**src/rtl/bus_arbiter.sv**
```systemverilog
// -----------------------------------------------------------------------------
// bus_arbiter
// Shares one word-addressed external bus between the CPU core (master 0) and a
// DMA/video requester (master 1). The CPU owns the bus by default; the DMA is
// given bounded bursts, each preceded by one idle HANDOVER cycle. After a DMA
// grant ends the CPU keeps the bus for CPU_MIN_GAP cycles before the DMA can be
// granted again.
//
// Ports:
//   clock_i, reset_ni          clock (rising edge), async active-low reset
//   cpu_*_i / cpu_*_o          CPU bus interface (address, data, strobes,
//                              read/write requests, read data, stall)
//   dma_*_i / dma_*_o          DMA interface (level request, beat info,
//                              grant, per-beat ack, read data)
//   bus_*_o / bus_data_in_i    external bus pins
//   owner_o                    0 = CPU, 1 = DMA
// The bus path is a pure combinational mux selected by the registered state.
// -----------------------------------------------------------------------------
module bus_arbiter #(
    parameter int DMA_MAX_BURST = 4,
    parameter int CPU_MIN_GAP   = 2
) (
    input  logic        clock_i,
    input  logic        reset_ni,
    input  logic [29:0] cpu_address_i,
    input  logic [31:0] cpu_data_out_i,
    input  logic [3:0]  cpu_data_strobes_i,
    input  logic        cpu_read_i,
    input  logic        cpu_write_i,
    output logic [31:0] cpu_data_in_o,
    output logic        cpu_stall_o,
    input  logic        dma_req_i,
    input  logic [29:0] dma_address_i,
    input  logic [31:0] dma_data_out_i,
    input  logic [3:0]  dma_data_strobes_i,
    input  logic        dma_write_i,
    input  logic        dma_last_i,
    output logic        dma_grant_o,
    output logic        dma_ack_o,
    output logic [31:0] dma_data_in_o,
    output logic [29:0] bus_address_o,
    output logic [31:0] bus_data_out_o,
    output logic [3:0]  bus_data_strobes_o,
    output logic        bus_read_o,
    output logic        bus_write_o,
    input  logic [31:0] bus_data_in_i,
    output logic        owner_o
);

    localparam int BW = $clog2(DMA_MAX_BURST + 1);
    localparam int GW = (CPU_MIN_GAP > 0) ? $clog2(CPU_MIN_GAP + 1) : 1;

    typedef enum logic [1:0] {
        CPU_OWN  = 2'd0,
        HANDOVER = 2'd1,
        DMA_OWN  = 2'd2
    } state_t;

    state_t          state_q;
    logic [BW-1:0]   beat_q;
    logic [BW-1:0]   beat_d;
    logic [GW-1:0]   gap_q;
    logic [GW-1:0]   gap_d;
    logic            stall_q;
    logic            grant_q;
    logic            owner_q;

    // Saturating decrement of the gap counter; the DMA may leave CPU_OWN on
    // the edge where this reaches zero, so exactly CPU_MIN_GAP CPU cycles
    // separate two grants (the first CPU cycle after an exit is unavoidable,
    // so CPU_MIN_GAP of 0 and 1 behave alike).
    assign gap_d  = (gap_q != '0) ? gap_q - 1'b1 : '0;
    assign beat_d = beat_q + 1'b1;

    always_ff @(posedge clock_i or negedge reset_ni) begin
        if (!reset_ni) begin
            state_q <= CPU_OWN;
            beat_q  <= '0;
            gap_q   <= '0;
            stall_q <= 1'b0;
            grant_q <= 1'b0;
            owner_q <= 1'b0;
        end else begin
            case (state_q)
                CPU_OWN: begin
                    gap_q <= gap_d;
                    if (dma_req_i && (gap_d == '0)) begin
                        state_q <= HANDOVER;
                        stall_q <= 1'b1;
                    end
                end
                HANDOVER: begin
                    beat_q <= '0;
                    if (dma_req_i) begin
                        state_q <= DMA_OWN;
                        grant_q <= 1'b1;
                        owner_q <= 1'b1;
                    end else begin
                        state_q <= CPU_OWN;
                        stall_q <= 1'b0;
                    end
                end
                DMA_OWN: begin
                    if (dma_req_i) begin
                        beat_q <= beat_d;
                    end
                    // Exit on an idle cycle, a last beat, or a full burst.
                    if (!dma_req_i || dma_last_i ||
                        (beat_d == BW'(DMA_MAX_BURST))) begin
                        state_q <= CPU_OWN;
                        gap_q   <= GW'(CPU_MIN_GAP);
                        stall_q <= 1'b0;
                        grant_q <= 1'b0;
                        owner_q <= 1'b0;
                    end
                end
                default: begin
                    state_q <= CPU_OWN;
                    stall_q <= 1'b0;
                    grant_q <= 1'b0;
                    owner_q <= 1'b0;
                end
            endcase
        end
    end

    assign cpu_stall_o = stall_q;
    assign dma_grant_o = grant_q;
    assign owner_o     = owner_q;

    always_comb begin
        bus_address_o      = '0;
        bus_data_out_o     = '0;
        bus_data_strobes_o = '0;
        bus_read_o         = 1'b0;
        bus_write_o        = 1'b0;
        cpu_data_in_o      = '0;
        dma_data_in_o      = '0;
        dma_ack_o          = 1'b0;
        case (state_q)
            CPU_OWN: begin
                bus_address_o      = cpu_address_i;
                bus_data_out_o     = cpu_data_out_i;
                bus_data_strobes_o = cpu_data_strobes_i;
                bus_read_o         = cpu_read_i;
                bus_write_o        = cpu_write_i;
                cpu_data_in_o      = bus_data_in_i;
            end
            DMA_OWN: begin
                bus_address_o      = dma_address_i;
                bus_data_out_o     = dma_data_out_i;
                bus_data_strobes_o = dma_data_strobes_i;
                bus_read_o         = dma_req_i & ~dma_write_i;
                bus_write_o        = dma_req_i & dma_write_i;
                dma_ack_o          = dma_req_i;
                dma_data_in_o      = bus_data_in_i;
            end
            default: begin
                // HANDOVER: bus idle, both masters see zero read data.
            end
        endcase
    end

endmodule

```
**config.mk**
```make
export PLATFORM = asap7
export DESIGN_NAME = bus_arbiter
export DESIGN_NICKNAME = d
export VERILOG_FILES = /design/src/rtl/bus_arbiter.sv
export SDC_FILE = /design/constraint.sdc
export NUM_CORES = 1
export LEC_CHECK = 0
export BUFFER_PORTS_ARGS = -buffer_cell BUFx3_ASAP7_75t_R
export CAP_MARGIN = 20
export CORE_AREA = 2.5 2.5 11.9 12.1
export CORNER = WC
export CTS_BUF_LIST = BUFx8_ASAP7_75t_R
export DETAILED_ROUTE_END_ITERATION = 7
export DIE_AREA = 0 0 14.4 14.6
export PLACE_DENSITY = 0.88
export RECOVER_POWER = 50
export SLEW_MARGIN = 20
export SYNTH_ARGS = -nofsm -noshare
export SYNTH_HDL_FRONTEND = slang
export SYNTH_SLANG_ARGS = --single-unit
```
**constraint.sdc**
```tcl
# times in ps, capacitances in fF
create_clock -name clock_i -period 730 [get_ports clock_i]
set_input_delay 146 -clock clock_i [delete_from_list [all_inputs] [get_ports clock_i]]
set_output_delay 146 -clock clock_i [all_outputs]
set_load 3 [all_outputs]
```
### After elaboration in Yosys (flattened, before gate mapping)

Index checks and enable logic that the tools add are counted.
W data, S select, Z words.

* add/sub/neg operators: 2
* equality and inequality tests: 8
* muxes and demuxes: 23
* bitwise logic cells: 4
* reductions and logical operators: 14

Operator list (count)
* $mux W32: 2
* $pmux W32 S2: 1
* $pmux W30 S2: 1
* $mux W2: 5
* $ne A2 B2 Y1 const B: 5
* $pmux W4 S2: 1
* $pmux W1 S3: 2
* $pmux W2 S3: 1
* $pmux W3 S2: 1
* $reduce_and A2 Y1: 3
* $reduce_and A3 Y1: 2
* $reduce_bool A2 Y1: 3
* $mux W1: 5
* $logic_not A2 Y1: 2
* $pmux W1 S2: 2
* $pmux W2 S2: 1
* $add A3 B1 Y3 const B: 1
* $eq A3 B3 Y1 const B: 1
* $mux W3: 1
* $and A1 B1 Y1: 2
* $eq A2 B1 Y1 const B: 1
* $eq A2 B2 Y1 const B: 1
* $logic_or A1 B1 Y1: 2
* $not A1 Y1: 2
* 3 further kinds: 3

* flip-flop bits (word level): 9
* input bits: 171
* output and inout port bits: 136
* word-level logic and storage cells: 56

### Logic depth before layout (Yosys ltp)

* word-level depth: 6
* gate-level depth with buffers: 5
* mapped depth without buffers: 4

### Worst setup path after synthesis

No wires, ideal clock.

* path type: register -> output
* start: reg state_q[1]
* end: out bus_address_o[0]
* arrival time: 288.2 ps
* required time: 584.0 ps
* setup slack: 295.8 ps
* cell stages (with the launch flop): 6
* path buffers: 2
* path through: DFFASRHQNx1 -> INVx1 -> BUFx3 -> BUFx2 -> AO21x1 -> AND2x2

* word-level cells in the longest chain between the ends: 2
* elaborated cells on any way between the ends: 3
* classes of those cells: eq/ne (1); mux (1); reduce/logical (1)

Ends and longest elaborated chain
* start: declaration: line 59 `state_t state_q;`
* start signal: assignment: line 77 `state_q <= CPU_OWN;`
* start signal: assignment: line 88 `state_q <= HANDOVER;`
* start signal: assignment: line 95 `state_q <= DMA_OWN;`
* $eq A2 B2 Y1 or $logic_not A2 Y1 (tied branches): line 140 `case (state_q)`
* $pmux W30 S2 (*): line 140
* end: declaration: line 41 `output logic [29:0] bus_address_o,`

Every way passes the cells marked *; elsewhere a longest branch is shown, timed or not.

### Final worst setup path

* start: reg state_q[1]
* end: out bus_data_out_o[16]

* word-level cells in the longest chain between the ends: 2
* elaborated cells on any way between the ends: 3
* classes of those cells: eq/ne (1); mux (1); reduce/logical (1)

Ends and longest elaborated chain
* $eq A2 B2 Y1 or $logic_not A2 Y1 (tied branches): line 140
* $pmux W32 S2 (*): line 140
* end: declaration: line 42 `output logic [31:0] bus_data_out_o,`

Marked as above.

==> key figures <==
Pwr
  – Worst supply voltage drop on vdd: 0.001832 V
  – Power per unit of standard cell area: 5100 nW/um^2
  – Power share of the sequential group: 6.8%
  – Internal Dissipation: 0.0001654 W
  – Overall Power: 0.0003076 W
  – Share of total power in the clock network: 5.0%
  – Switching portion of total power: 45.94%
  – Switching power: 0.0001413 W
  – Leakage: 863.6 nW
  – Gate power share: 88.2%

Placement
  – Number of buffers added on ports: 306
  – Global placer's final weighted congestion: 0.5656
  – Estimated wirelength of the detail-placed design: 1782 um

Die
  – Count of pins on the block boundary: 307
  – Die boundary height: 14.60 um
  – Std cell rows: 34
  – Placeable Area: 85.76 sq um
  – Die Wd: 14.40 um
  – Initial Util: 39.66%
  – Overall die area: 210.2 sq um

Layout
  – Area growth, synth to finish: 77.33%
  – Diodes inserted: 0
  – Final core occ: 70.33%
  – Share of post-route cells with drive strength above 1: 70.88%
  – Net count, final: 821

Setup path
  – Endpoint of the most critical register-to-register path: gap_q[0]
  – Largest fanout on the critical path: 110
  – Required time at the endpoint of the critical path: 584 ps
  – Source of the worst register-to-register timing path: state_q[0]
  – Nature of the critical path endpoint: output port
  – Reg2Reg Setup Slack: 251 ps
  – Critical path launch point type: register
  – Cells along the critical path: BUFx3 -> AND2x2 -> AO21x1 -> AND2x2 -> BUFx3
  – Critical path arrival: 514 ps
  – Critical-path top delay cell: BUFx3_ASAP7_75t_R
  – Number of cell instances on the worst register-to-register path: 5
  – Largest incremental delay on the critical path: 171 ps
  – Critical path start-end classification: reg -> out

Routing
  – Detailed-route wire length per cell: 2.820 um
  – Wirelength, routed: 2022 um
  – Vias per inst: 6.312
  – Highest routing layer actually used: M5
  – M2 routed wirelength after detailed routing: 558 um
  – Total M3 wirelength after detailed routing: 802 um
  – Number of iterations in the first detailed-routing pass: 4
  – DRC errors left: 0
  – Total length of routed M4 wires: 347 um
  – Vias after detailed routing: 4526
  – Final antenna-violating net count: 0
  – DRT iter0 DRCs: 133

Timing
  – Final Max Tran Viols: 111
  – Transition at the pin with the smallest max-transition slack: 354.9 ps
  – Clock Skews: 1.367 ps
  – Max_slew headroom: -10.90%
  – Peak Freq: 1.516 GHz
  – Final critical path time including I/O delays and setup: 659.6 ps
  – Number of hold-slack violations in the final timing report: 0
  – Setup repair after global routing missed its margin: no
  – Period Utilization, post-route: 90.36%
  – Final setup fails: 0
  – Setup_tns: 0 ps

Clocking
  – Clock tree from TritonCTS: done
  – CTS max path bufs: 2
  – Hold bufs inserted after CTS: 0
  – CTS-repair resized insts: 0
  – Number of post-CTS setup repair buffers: 0
  – Clock slew seen by the registers of the worst setup and hold paths: 16 ps
  – Cell chosen for the clock root: BUFx8_ASAP7_75t_R
  – Level count of the clock H-tree: 1
  – Clock buffers created by TritonCTS: 3
  – Worst-skew pair later-pin latency: 60 ps
  – CTS sink count: 9

Yosys
  – Synth Area per Inst: 0.09243 sq um
  – Post-synthesis cell area: 34.02 sq um
  – Synth cell types: 20
  – Yosys warns: 1
  – Number of storage elements in the synthesis netlist: 9
  – Count of mapped cells out of synthesis: 368
  – Portion of the post-synthesis area used by sequential elements: 10.03%

GRT
  – Global-route wire length before repair: 2777 um
  – Total track usage: 10.79%
  – Vias in the first global route: 4185
  – Largest net degree at the start of global routing: 111
  – Overflow after GRT: 0

Min path
  – Hold Path Class: in -> async

Run status
  – Violations in the final reports: slew limit
  – Run status: complete, but fails checks

Run
  – Max-cap violations: 0
-- cell usage in the layout, fill, tap and decap left out --
| cell | instances |
|---|---|
| AND2x2_ASAP7_75t_R | 138 |
| OR3x1_ASAP7_75t_R | 4 |
| OA211x2_ASAP7_75t_R | 2 |
| DFFASRHQNx1_ASAP7_75t_R | 9 |
| INVx1_ASAP7_75t_R | 13 |
| AO21x1_ASAP7_75t_R | 73 |
| NOR2x1_ASAP7_75t_R | 2 |
| INVx4_ASAP7_75t_R | 1 |
| AO32x1_ASAP7_75t_R | 2 |
| AND4x2_ASAP7_75t_R | 1 |
| BUFx8_ASAP7_75t_R | 3 |
| AO221x1_ASAP7_75t_R | 1 |
| OAI21x1_ASAP7_75t_R | 1 |
| AND3x1_ASAP7_75t_R | 71 |
| BUFx3_ASAP7_75t_R | 261 |
| AND5x1_ASAP7_75t_R | 1 |
| AND4x1_ASAP7_75t_R | 1 |
| BUFx6f_ASAP7_75t_R | 1 |
| OR2x2_ASAP7_75t_R | 1 |
| TIEHIx1_ASAP7_75t_R | 9 |
| BUFx2_ASAP7_75t_R | 50 |
| NAND2x1_ASAP7_75t_R | 2 |
| OA21x2_ASAP7_75t_R | 2 |
-- power by group through the flow --
stage | sequential (W) | clock, W | combinational (W)
after floorplan | 0.0000179 | 0 | 0.000186
after global placement | 0.0000210 | 0 | 0.000276
after detailed placement | 0.0000213 | 0 | 0.000279
after CTS | 0.0000211 | 0.0000155 | 0.000279
after global routing | 0.0000213 | 0.0000161 | 0.000284
final | 0.0000209 | 0.0000155 | 0.000271
-- kinds of logic after synthesis --
group                  share of synthesized area, %
and+or+nand+nor                               57.05
AOI/OAI and AO/OA                             21.52
buffers and inverters                         11.27
other                                        0.1286
DFF                                           10.03
-- worst max-delay path: cells and delay by family (launching register included) --
kind                   cells  cell delay [ps]
AOI/OAI and AO/OA          1               26
buffers and inverters      2              203
DFF                        1              100
and+or+nand+nor            2              100
-- Yosys cell counts --
| cell type | n | area share [%] |
|---|---|---|
| AO221x1_ASAP7_75t_R | 1 | 0.43 |
| INVx1_ASAP7_75t_R | 13 | 1.7 |
| OAI21x1_ASAP7_75t_R | 1 | 0.34 |
| DFFASRHQNx1_ASAP7_75t_R | 9 | 10 |
| AND5x1_ASAP7_75t_R | 1 | 0.34 |
| OR2x2_ASAP7_75t_R | 1 | 0.26 |
| AND2x2_ASAP7_75t_R | 138 | 35 |
| BUFx2_ASAP7_75t_R | 34 | 7.3 |
| AO32x1_ASAP7_75t_R | 2 | 0.69 |
| OA211x2_ASAP7_75t_R | 2 | 0.69 |
| AND4x1_ASAP7_75t_R | 1 | 0.30 |
| OA21x2_ASAP7_75t_R | 2 | 0.60 |
| AND3x1_ASAP7_75t_R | 71 | 18 |
| OR3x1_ASAP7_75t_R | 4 | 1.0 |
| NOR2x1_ASAP7_75t_R | 2 | 0.51 |
| AND4x2_ASAP7_75t_R | 1 | 0.34 |
| TIEHIx1_ASAP7_75t_R | 1 | 0.13 |
| NAND2x1_ASAP7_75t_R | 2 | 0.51 |
| AO21x1_ASAP7_75t_R | 73 | 19 |
| BUFx3_ASAP7_75t_R | 9 | 2.3 |
-- layer usage --
layer  vias up  global-route usage, %
M1        1770                      -
M2        2116                  17.04
M6           0                      0
M5           0                  9.204
M3         446                  18.76
M4         194                  9.066
M7           -                      0
-- area by class of cell --
| class | count | area, sq um |
|---|---|---|
| Multi-Input combinational cell | 302 | 26.73 |
| Timing Repair Buffer | 312 | 26.62 |
| Fill cell | 533 | 25.44 |
| Sequential cell | 9 | 3.412 |
| Tap cell | 68 | 1.983 |
| Inverter | 13 | 0.6124 |
| Clock buffer | 3 | 0.5249 |
| Tie cell | 9 | 0.3937 |
| Clock inverter | 1 | 0.04374 |
-- metrics by stage --
| stage | setup slack (ps) | instance area [sq um] | instances | hold slack, ps |
|---|---|---|---|---|
| floorplan | 295.8 | 34.37 | 376 | 102.5 |
| global placement | 197.6 | 60.57 | 713 | 108.8 |
| detailed placement | 197.1 | 60.57 | 713 | 113.4 |
| CTS | 131.9 | 61.13 | 717 | 82.48 |
| global route | 54.76 | 60.32 | 717 | 87.26 |
| finish | 70.36 | 60.32 | 717 | 87.80 |
-- flip-flops by register name, indices dropped and copies added, names as in the netlist --
signal / flops
owner_o: 1
beat_q: 3
cpu_stall_o: 1
gap_q: 2
state_q: 2
-- worst max path at each step --
stage	from	end	slack [ps]	depth (start not counted)
after global routing	state_q[0]	dma_data_in_o[27]	55	3
after global placement	state_q[1]	bus_data_strobes_o[2]	198	5
after floorplan	state_q[1]	bus_address_o[0]	296	5
after detailed placement	state_q[1]	bus_data_strobes_o[2]	197	5
final	state_q[1]	bus_data_out_o[16]	70	5
after CTS	state_q[1]	bus_data_out_o[26]	132	5
(Power assumes the default switching activity.)
